## config.mk

```make
export PLATFORM = asap7
export DESIGN_NAME = mc_controller
export DESIGN_NICKNAME = d
export VERILOG_FILES = /design/src/rtl/mc_controller.sv
export SDC_FILE = /design/constraint.sdc
export NUM_CORES = 1
export LEC_CHECK = 0
export ABC_AREA = 1
export BUFFER_PORTS_ARGS = -buffer_cell BUFx2_ASAP7_75t_R
export CAP_MARGIN = 20
export CORE_MARGIN = 1
export CORE_UTILIZATION = 45
export CORNER = TC
export CTS_BUF_LIST = BUFx16f_ASAP7_75t_R
export DETAILED_ROUTE_END_ITERATION = 10
export GPL_TIMING_DRIVEN = 0
export HOLD_SLACK_MARGIN = 15.0
export PLACE_DENSITY = 0.69
export SLEW_MARGIN = 20
export SYNTH_ARGS = -nofsm -noshare
export SYNTH_HDL_FRONTEND = slang
export SYNTH_SLANG_ARGS = --single-unit
export TNS_END_PERCENT = 100
```

## constraint.sdc

```tcl
# times in ps, capacitances in fF
create_clock -name clk -period 722 [get_ports clk]
set_input_delay 36.1 -clock clk [delete_from_list [all_inputs] [get_ports clk]]
set_output_delay 36.1 -clock clk [all_outputs]
set_load 3 [all_outputs]
```

## src/rtl/mc_controller.sv

```systemverilog
// Multi-cycle control sequencer for the MIPS32 core: steps each instruction through
// FETCH/DECODE/EXEC/MEM/WB, drives datapath control, counts retirements, watches memory.
`ifndef WORD_LEN
`define WORD_LEN 32
`endif

module mc_controller #(
  parameter int W       = `WORD_LEN,
  parameter int TIMEOUT = 15
) (
  input  logic         clk,
  input  logic         rst,
  input  logic [5:0]   op,
  input  logic [5:0]   funct,
  input  logic         zero,
  input  logic         mem_ack,
  output logic         mem_req,
  output logic         mem_we,
  output logic         iord,
  output logic         ir_we,
  output logic         pc_we,
  output logic [1:0]   pc_src,
  output logic         reg_we,
  output logic         reg_dst,
  output logic         mem_to_reg,
  output logic [1:0]   alu_src_b,
  output logic [1:0]   alu_op,
  output logic [2:0]   state,
  output logic         instr_done,
  output logic         illegal,
  output logic         mem_err,
  output logic [W-1:0] retired
);

  typedef enum logic [2:0] {
    FETCH  = 3'd0,
    DECODE = 3'd1,
    EXEC   = 3'd2,
    MEM    = 3'd3,
    WB     = 3'd4
  } state_t;

  localparam logic [5:0] OP_RTYPE = 6'h00;
  localparam logic [5:0] OP_ADDI  = 6'h08;
  localparam logic [5:0] OP_LW    = 6'h23;
  localparam logic [5:0] OP_SW    = 6'h2B;
  localparam logic [5:0] OP_BEQ   = 6'h04;
  localparam logic [5:0] OP_J     = 6'h02;

  localparam int CW = (TIMEOUT < 2) ? 1 : $clog2(TIMEOUT + 1);
  localparam logic [CW-1:0] TMAX = CW'(TIMEOUT);

  state_t         state_q, state_d;
  logic [W-1:0]   retired_q, retired_d;
  logic [CW-1:0]  waitCnt_q, waitCnt_d;
  logic           memErr_q, memErr_d;

  logic isRtype, isAddi, isLw, isSw, isBeq, isJ, isSupported;

  // The ALU decodes funct itself; the sequencer never needs it.
  logic unusedFunct;
  assign unusedFunct = ^funct;

  assign isRtype     = (op == OP_RTYPE);
  assign isAddi      = (op == OP_ADDI);
  assign isLw        = (op == OP_LW);
  assign isSw        = (op == OP_SW);
  assign isBeq       = (op == OP_BEQ);
  assign isJ         = (op == OP_J);
  assign isSupported = isRtype | isAddi | isLw | isSw | isBeq | isJ;

  always_comb begin
    state_d    = state_q;
    mem_req    = 1'b0;
    mem_we     = 1'b0;
    iord       = 1'b0;
    ir_we      = 1'b0;
    pc_we      = 1'b0;
    pc_src     = 2'd0;
    reg_we     = 1'b0;
    reg_dst    = 1'b0;
    mem_to_reg = 1'b0;
    alu_src_b  = 2'd0;
    alu_op     = 2'd0;
    instr_done = 1'b0;
    illegal    = 1'b0;

    case (state_q)
      FETCH: begin
        mem_req   = 1'b1;
        alu_src_b = 2'd1;
        if (mem_ack) begin
          ir_we   = 1'b1;
          pc_we   = 1'b1;
          state_d = DECODE;
        end
      end

      // Branch target is precomputed here so EXEC can write it straight into the PC.
      DECODE: begin
        alu_src_b = 2'd3;
        if (isJ) begin
          pc_we      = 1'b1;
          pc_src     = 2'd2;
          instr_done = 1'b1;
          state_d    = FETCH;
        end else if (!isSupported) begin
          illegal    = 1'b1;
          instr_done = 1'b1;
          state_d    = FETCH;
        end else begin
          state_d = EXEC;
        end
      end

      EXEC: begin
        if (isRtype) begin
          alu_op  = 2'd2;
          state_d = WB;
        end else if (isBeq) begin
          alu_op     = 2'd1;
          pc_src     = 2'd1;
          pc_we      = zero;
          instr_done = 1'b1;
          state_d    = FETCH;
        end else if (isAddi) begin
          alu_src_b = 2'd2;
          state_d   = WB;
        end else if (isLw || isSw) begin
          alu_src_b = 2'd2;
          state_d   = MEM;
        end else begin
          state_d = FETCH;
        end
      end

      MEM: begin
        mem_req = 1'b1;
        iord    = 1'b1;
        mem_we  = isSw;
        if (mem_ack) begin
          if (isLw) begin
            state_d = WB;
          end else begin
            instr_done = 1'b1;
            state_d    = FETCH;
          end
        end
      end

      WB: begin
        reg_we     = 1'b1;
        instr_done = 1'b1;
        reg_dst    = isRtype;
        mem_to_reg = isLw;
        state_d    = FETCH;
      end

      default: state_d = FETCH;
    endcase

    // Reset silences every control line so an abandoned instruction writes nothing.
    if (rst) begin
      state_d    = FETCH;
      mem_req    = 1'b0;
      mem_we     = 1'b0;
      iord       = 1'b0;
      ir_we      = 1'b0;
      pc_we      = 1'b0;
      pc_src     = 2'd0;
      reg_we     = 1'b0;
      reg_dst    = 1'b0;
      mem_to_reg = 1'b0;
      alu_src_b  = 2'd0;
      alu_op     = 2'd0;
      instr_done = 1'b0;
      illegal    = 1'b0;
    end
  end

  // Wait counter saturates at TIMEOUT; the error flag stays up until reset.
  always_comb begin
    waitCnt_d = '0;
    memErr_d  = memErr_q;
    if (mem_req && !mem_ack) begin
      if (waitCnt_q == TMAX) begin
        waitCnt_d = TMAX;
      end else begin
        waitCnt_d = waitCnt_q + 1'b1;
      end
      if (waitCnt_d == TMAX) begin
        memErr_d = 1'b1;
      end
    end
  end

  assign retired_d = instr_done ? (retired_q + W'(1)) : retired_q;

  always_ff @(posedge clk) begin
    if (rst) begin
      state_q   <= FETCH;
      retired_q <= '0;
      waitCnt_q <= '0;
      memErr_q  <= 1'b0;
    end else begin
      state_q   <= state_d;
      retired_q <= retired_d;
      waitCnt_q <= waitCnt_d;
      memErr_q  <= memErr_d;
    end
  end

  assign state   = state_q;
  assign retired = retired_q;
  assign mem_err = memErr_q & ~rst;

endmodule

```

# == Yosys cells after proc, flatten, opt, wreduce, memory -nomap -nowiden ==
# Index checks and enable logic that the tools add are counted.
# word_totals
reg_bits,40
input_bits,16
out_inout_bits,52
wordCells,93
# classes
addsub,2
eq_ne,13
muxes,57
bitwise_logic,8
reduce_logical,9
# op_table
operator,count
32-bit by 1-bit adder with 32-bit output (second input constant),1
1-bit 2-to-1 mux,31
2-bit 2-to-1 mux,13
3-bit 2-to-1 mux,6
6-bit equality test (second input constant),2
3-bit one-hot mux with 4 select lines,1
4-bit equality test (second input constant),2
4-bit 2-to-1 mux,2
3-bit by 2-bit equality test with 1-bit output (second input constant),2
6-bit by 2-bit equality test with 1-bit output (second input constant),1
6-bit by 3-bit equality test with 1-bit output (second input constant),1
6-bit by 4-bit equality test with 1-bit output (second input constant),1
6-bit logical NOT,1
2-bit one-hot mux with 3 select lines,1
1-bit bitwise OR,5
4-bit by 1-bit adder with 4-bit output (second input constant),1
2-bit inequality test (second input constant),2
1-bit one-hot mux with 4 select lines,1
2-bit one-hot mux with 2 select lines,1
2-bit AND reduction,2
2-bit OR reduction,2
3-bit by 1-bit equality test with 1-bit output (second input constant),1
3-bit equality test (second input constant),1
3-bit logical NOT,1
6 further kinds,7

# == Depth between registers and ports, before layout ==
# Gate-level depths: netlist of the first run.
# logic_depth
depth_word,10
depth_mapped,10
depth_no_buf,9

# == Least setup slack after synthesis of the first run ==
# No wires, ideal clock.
# synth_path
path_kind,reg-to-reg
from,"register state_q[2], in the netlist state[2]"
to,"register retired_q[7], in the netlist retired[7]"
setup_time_ps,18.1
arrival_ps,286.9
t_required_ps,703.9
setup_slack_ps,416.9
stages_incl_launch_ff,10
path_buffers,1
synth_period_minus_slack_ps,305.1
cell_sequence,DFFHQNx1 INVx2 OR3x1 OAI21x1 NOR2x2 AOI21x1 BUFx6f NAND2x1 NAND2x1 OA21x2
# synth_via
elab_chain_len,3
elab_cells_between_ends,6
classes_between,eq/ne: 4; mux: 2
# synth_lines
item,line,source
start: declaration,53,"state_t state_q, state_d;"
start signal: assignment,206,state_q <= state_d;
"3-bit equality test, or another cell as far along",88,case (state_q)
1-bit one-hot mux with 4 select lines (*),88,
1-bit 2-to-1 mux (*),163,if (rst) begin
end signal: assignment,207,retired_q <= retired_d;
end: declaration,54,"logic [W-1:0] retired_q, retired_d;"
# Mark *: on every way between the ends. The rest lies on a longest branch, timed or not.
# A chain may end at the register's enable or synchronous reset.

# == Worst setup path in the final report of the first run ==
# layout_path
from,"register state_q[1], in the netlist state[1]"
to,output port instr_done
# layout_via
elab_chain_len,3
elab_cells_between_ends,6
classes_between,eq/ne: 4; mux: 2
# layout_lines
item,line,source
"3-bit equality test, or another cell as far along",88,
1-bit one-hot mux with 4 select lines (*),88,
1-bit 2-to-1 mux (*),163,
end: declaration,29,"output logic instr_done,"
# Marks and branches as above.

==> out/metrics.cfg, run 1 <==
[run_status]
outcome=completed

[critical_path]
timing.rr.start=retired[5]$_SDFFE_PP0P_
crit_type=reg2out
cp-start-kind=flip-flop
worstPathMaxFanout=10
startpoint=state[1]$_SDFFE_PP0P_
endpoint_kind=output pin
critPathRequiredTime_ps=686
cp.arrival_ps=343

[cts]
clockBufferDepth=2
h-tree-depth=2
ctsHoldBuffers=0
numClockSinks=40
cts_tree=done
clk_pin_slew_ps=11
postCtsSetupRepairBufs=0
root_buffer=BUFx16f
cts_resized=0
numCtsBuffers=5
insertion_delay_ps=41

[layout]
final_cells=488
syn2layout_area_growth_pct=20.4
drive_above_1_share_pct=29.5
antenna_cells=0
fillers=500
nets=435

[sta]
fin_crit_ps=379
hold_viol=0
slew_violations=0
worstMarginPinSlew_ps=90.6
setup_violations=0
max_freq_mhz=2640
finClkSkew_ps=2.73
grt_setup_unrepaired=no
whs_ps=38.5
max-slew-margin-rel_pct=71.7
final.setup.tns_ps=0
fin_crit_sh_pct=52.5

[power_and_ir_drop]
p_leak_nw=44.3
power.switching_mw=0.0363
p_seq_share_pct=43.0
clockPowerShare_pct=48.9
p_int_mw=0.120
combPwrFrac_pct=8.1
switching_share_pct=23.2
max-vdd-ir-drop_mv=1.43
cellPowerDensity_mw_per_mm2=3260

[synth]
synthesis.area_um2=39.8
synth_compound_area_share_pct=20.8
synthXorXnorAreaFrac_pct=1.21
synthCells=352
synth_nets=368
synth-seq-area-share_pct=29.3
synthFlopType=DFFHQNx1
avgSynthCellArea_um2=0.113
synth_comb_area_leader=simple AND/OR/NAND/NOR gates
synth.distinct_cells=29
synthSimpleGateAreaFrac_pct=39.2
yosysWarnings=1
synthAdderAreaFrac_pct=0
async_flop_share_pct=0
synth-seq-cells=40

[drt]
wl_m3_um=369
first_iter_violations=86
firstDrtPassIters=3
vias=3027
dr_wl_m4_um=64
routedWlPerCell_um=1.56
via_per_inst=6.20
drc=0
final_antenna_net_count=0
m2Wirelength_um=302
totalWireLength_um=763

[run]
max_cap_violations=0

[min_path]
hold_start=mem_ack
hp-class=in2reg

[floorplanning]
die_area_um2=130
die_w_um=11.4
fp-row-count=34
fp.dieH_um=11.4
io_pins=68
core-area_um2=85.8
start_util_pct=46.4

[place]
port_buffers=60
dpl.hpwl_um=626
dp_cells=480
routabilityCongestion=0.538

[grt]
grt_pass1_vias=2849
overflow=0
grt_start_max_net_pins=13
grt_pass1_wl_um=1280
grt_usage_pct=7.29

## power groups by stage
stage	Combinational [mW]	Sequential (mW)	Clock, mW
after floorplan	0.00945	0.0687	0
after global placement	0.0127	0.0688	0
after detailed placement	0.0127	0.0688	0
after CTS	0.0128	0.0672	0.0769
after global routing	0.0134	0.0671	0.0794
final	0.0127	0.0672	0.0765
## placed cells by master, fill, tap and decap left out
cell / count
AND4x1: 5
OA21x2: 13
BUFx16f: 5
OR4x1: 1
AOI21x1: 21
INVx2: 5
OA211x2: 2
INVx3: 2
BUFx2: 67
INVx1: 60
NAND3x1: 10
AND3x1: 27
OR3x1: 6
AND5x1: 2
OR2x2: 1
AO21x1: 16
BUFx6f: 1
AO22x1: 1
AND2x2: 20
DFFHQNx1: 40
NOR3x1: 8
AOI211x1: 3
AO32x1: 2
NOR2x2: 2
NAND2x2: 1
NAND2x1: 34
NOR2x1: 43
OAI21x1: 17
BUFx4f: 2
XOR2x2: 3
## layer usage
layer | track usage (%) | up-vias | part of all wire, %
M3 | 14.4 | 136 | 48
M6 | 0 | 0 | 0
M7 | 0 | - | 0
M1 | - | 1269 | -
M2 | 16.4 | 1589 | 40
M4 | 2.58 | 33 | 8.4
M5 | 2.08 | 0 | 3.4
## kinds of logic after synthesis
family          count (synthesis)
simple gates                  160
compound gates                 75
buf+inv                        74
flops                          40
xor+xnor                        3
## worst paths after layout
path	endpoint	slack (ps)	depth (start not counted)
max	instr_done	343	8
min	state[1]$_SDFFE_PP0P_	39	3
min reg2reg	retired[13]$_SDFFE_PP0P_	53	1
max reg2reg	retired[30]$_SDFFE_PP0P_	394	8
## worst max-delay path, stage by stage (launching register included)
cell	delay, ps
DFFHQNx1	71
NOR2x1	21
AND2x2	32
NAND2x1	13
NOR2x1	17
NOR2x2	21
AOI21x1	48
BUFx4f	46
BUFx2	31
## synthesized netlist by cell type (all sizes together) (2+ instances only)
| cell | n | share of area (%) |
|---|---|---|
| AND5 | 2 | 0.59 |
| OR3 | 6 | 1.3 |
| NOR3 | 8 | 3.2 |
| AOI21 | 21 | 6.1 |
| AND2 | 20 | 4.4 |
| XOR2 | 3 | 1.2 |
| NOR2 | 45 | 10 |
| AOI211 | 3 | 1.3 |
| AND3 | 27 | 5.9 |
| OAI21 | 17 | 5.0 |
| DFFHQN | 40 | 29 |
| AND4 | 5 | 1.3 |
| NAND2 | 35 | 7.8 |
| OA21 | 13 | 3.3 |
| INV | 64 | 7.2 |
| AO21 | 16 | 3.5 |
| BUF | 10 | 2.2 |
| OA211 | 2 | 0.59 |
| AO32 | 2 | 0.59 |
| NAND3 | 10 | 4.0 |
## stage by stage
stage / total power [mW] / setup slack, ps / instance area, µm² / util (%)
after detailed placement: 0.0815 / 389 / 46.2 / 53.9
after floorplan: 0.0782 / 417 / 39.8 / -
after global routing: 0.160 / 329 / 48.0 / 55.9
after global placement: 0.0815 / 389 / 46.2 / 53.9
after CTS: 0.157 / 344 / 48.0 / 55.9
final: 0.156 / 343 / 48.0 / 55.9
## sequential cells by signal, summed over array words and instances (netlist names)
signal / count
memErr_q: 1
retired: 32
waitCnt_q: 4
state: 3
## area by class of cell
type,instances,area (µm²),share of cell area (%)
Tap cell,68,1.98,4.13
Sequential cell,40,11.7,24.3
Timing Repair Buffer,60,4.37,9.12
Clock inverter,3,0.175,0.365
Buffer,10,0.889,1.85
Inverter,64,2.89,6.02
Clock buffer,5,1.60,3.34
Multi-Input combinational cell,238,24.4,50.9
No activity file was read; power rests on OpenSTA's default activity.
==> run 2, diff against run 1 <==
--- a/config.mk
+++ b/config.mk
@@ -15,7 +15,7 @@
 export DETAILED_ROUTE_END_ITERATION = 10
 export GPL_TIMING_DRIVEN = 0
 export HOLD_SLACK_MARGIN = 15.0
-export PLACE_DENSITY = 0.69
+export PLACE_DENSITY = 0.72
 export SLEW_MARGIN = 20
 export SYNTH_ARGS = -nofsm -noshare
 export SYNTH_HDL_FRONTEND = slang
==> constraint.sdc (replaced) <==
# times in ps, capacitances in fF
create_clock -name clk -period 345 [get_ports clk]
set_input_delay 17.25 -clock clk [delete_from_list [all_inputs] [get_ports clk]]
set_output_delay 17.25 -clock clk [all_outputs]
set_load 3 [all_outputs]
==> out/metrics.cfg, run 2 (synthesis results as in run 1) <==
[critical_path]
critPathMaxStageDelay_ps=62  ; was 71 ps
crit_top_cell=NAND3x1  ; was NOR2x1
crit_type=reg2reg  ; was reg2out
crit_chain=NOR2x1 > NAND3x1 > NOR3x1 > NAND3x1 > INVx1 > NAND3x1 > AND2x2 > NOR2x1  ; was NOR2x1 > AND2x2 > NAND2x1 > NOR2x1 > NOR2x2 > AOI21x1 > BUFx4f > BUFx2
critPathSlowestCell=DFFHQNx1  ; unchanged
cpLargestDelayFamily=simple AND/OR/NAND/NOR gates  ; unchanged
cp.arrival_ps=366  ; was 343 ps
cp.buffers_inverters=1  ; was 2
critPathRequiredTime_ps=380  ; was 686 ps
endpoint_kind=flip-flop  ; was output pin
worstPathMaxFanout=5  ; was 10
cp-start-kind=flip-flop  ; unchanged

[floorplanning]
start_util_pct=46.4  ; unchanged
fp-row-count=34  ; unchanged
core-area_um2=85.8  ; unchanged
die_w_um=11.4  ; unchanged
die_area_um2=130  ; unchanged
fp.dieH_um=11.4  ; unchanged
io_pins=68  ; unchanged

[layout]
nets=436  ; was 435
fin_area_um2=48.0  ; about the same
drive_above_1_share_pct=29.5  ; about the same
fillers=499  ; was 500
syn2layout_area_growth_pct=20.6  ; was 20.4%
antenna_cells=0  ; unchanged
final_common_cell=BUFx2  ; unchanged
multiInputGateArea_um2=24.4  ; unchanged
largest_reg_flops=32  ; unchanged
most-common-layout-cells=67 x BUFx2, 61 x INVx1, 43 x NOR2x1, 40 x DFFHQNx1, 34 x NAND2x1  ; was 67 x BUFx2, 60 x INVx1, 43 x NOR2x1, 40 x DFFHQNx1, 34 x NAND2x1
seq_area_um2=11.7  ; unchanged

[sta]
worstMarginPinSlew_ps=77.8  ; was 90.6 ps
fin_crit_sh_pct=95.9
final.setup.tns_ps=0  ; unchanged
setup_violations=0  ; unchanged
fin_crit_ps=331
slew_violations=0  ; unchanged
finClkSkew_ps=3.41  ; was 2.73 ps
max_freq_mhz=3020
hold_viol=0  ; unchanged
max-slew-margin-rel_pct=75.7  ; was 71.7%
grt_setup_unrepaired=no  ; unchanged

[run]
max_cap_violations=0  ; unchanged

[power_and_ir_drop]
p_int_mw=0.251  ; was 0.120 mW
power.switching_mw=0.0734  ; was 0.0363 mW
p_leak_nw=44.4  ; was 44.3 nW
clockPowerShare_pct=48.3  ; was 48.9%
cellPowerDensity_mw_per_mm2=6750  ; was 3260 mW/mm²
combPwrFrac_pct=8.3  ; was 8.1%
switching_share_pct=22.6  ; was 23.2%
max-vdd-ir-drop_mv=4.25  ; was 1.43 mV
p_seq_share_pct=43.4  ; was 43.0%

[drt]
firstDrtPassIters=3  ; unchanged
routedWlPerCell_um=1.58  ; was 1.56 µm
final_antenna_net_count=0  ; unchanged
totalWireLength_um=774  ; was 763 µm
vias=3041  ; was 3027
first_iter_violations=59  ; was 86
drc=0  ; unchanged
via_per_inst=6.22  ; was 6.20

[grt]
grt_start_max_net_pins=12  ; was 13
grt_pass1_wl_um=1270  ; was 1280 µm
grt_pass1_vias=2874  ; was 2849
overflow=0  ; unchanged
grt_usage_pct=7.27  ; was 7.29%

[place]
port_buffers=60  ; unchanged
placed_area_um2=46.2  ; unchanged
routabilityCongestion=0.546  ; was 0.538
dpl.hpwl_um=632  ; was 626 µm

[min_path]
hp-class=in2reg  ; unchanged

[cts]
cts_tree=done  ; unchanged
cts_resized=0  ; unchanged
clk_pin_slew_ps=11  ; about the same
root_buffer=BUFx16f  ; unchanged
numClockSinks=40  ; unchanged
numCtsBuffers=5  ; unchanged
h-tree-depth=2  ; unchanged
clockBufferDepth=2  ; unchanged
insertion_delay_ps=41  ; about the same

[run_status]
outcome=completed  ; unchanged

## run 2: changes by cell type in the layout (fill, tap and decap cells not counted), sizes merged
cell  change
BUF       +1
## run 2: per-layer routing
layer	part of all wire (%)	GRT usage (%)	wire (µm)
M7	0	0	0
M6	0	0	0
M3	49	15.1	383
M5	3.2	1.93	25
M2	39	15.4	305
M4	7.6	2.71	59
## run 2: timing repair
item                       CTS  global route
hold buffers                 0             0
setup buffers                1             0
setup endpoints to repair    1             0
## run 2: cell type report
| cell class | count | share of cell area, % |
|---|---|---|
| timing repair buffer | 61 | 9.29 |
| sequential | 40 | 24.3 |
| inverter | 64 | 6.01 |
| clock inverter | 3 | 0.304 |
| clock buffer | 5 | 3.34 |
| tap | 68 | 4.13 |
| multi-input combinational | 238 | 50.8 |
| buffer | 10 | 1.85 |
## run 2: path summary, 6_finish.rpt
path,start,endpoint,slack [ps],cells past startpoint
worst max-delay path,retired[0]$_SDFFE_PP0P_,retired[30]$_SDFFE_PP0P_,14,8
worst min-delay path,mem_ack,state[1]$_SDFFE_PP0P_,18,3
worst max register to register,retired[0]$_SDFFE_PP0P_,retired[30]$_SDFFE_PP0P_,14,8
worst min register to register,retired[13]$_SDFFE_PP0P_,retired[13]$_SDFFE_PP0P_,53,1
## run 2: power groups by stage
| stage | Sequential (mW) | Combinational (mW) | Clock (mW) |
|---|---|---|---|
| 5_1_grt | 0.141 | 0.0282 | 0.162 |
| 6_report | 0.141 | 0.0269 | 0.157 |
| 3_3_place_gp | 0.144 | 0.0265 | 0 |
| 3_5_place_dp | 0.144 | 0.0268 | 0 |
| 4_1_cts | 0.141 | 0.0270 | 0.158 |
| 2_1_floorplan | 0.144 | 0.0197 | 0 |
## run 2: metrics by stage
| stage | util, % | cells | setup WS, ps | hold slack, ps | power [mW] |
|---|---|---|---|---|---|
| after global routing | 56.0 | 489 | 3.92 | 21.3 | 0.331 |
| after global placement | 53.9 | 480 | 18.9 | 53.3 | 0.170 |
| after floorplan | - | 352 | 39.9 | 36.8 | 0.164 |
| after detailed placement | 53.9 | 480 | 16.4 | 53.3 | 0.171 |
| final | 56.0 | 489 | 14.1 | 18.2 | 0.324 |
| after CTS | 56.0 | 489 | 18.3 | 19.0 | 0.326 |
## run 2: worst reg2reg max path, stage by stage, from the launching register on
cell and delay [ps]:
DFFHQNx1 62, NOR2x1 31, NAND3x1 41, NOR3x1 39
NAND3x1 45, INVx1 39, NAND3x1 33, AND2x2 27
NOR2x1 10
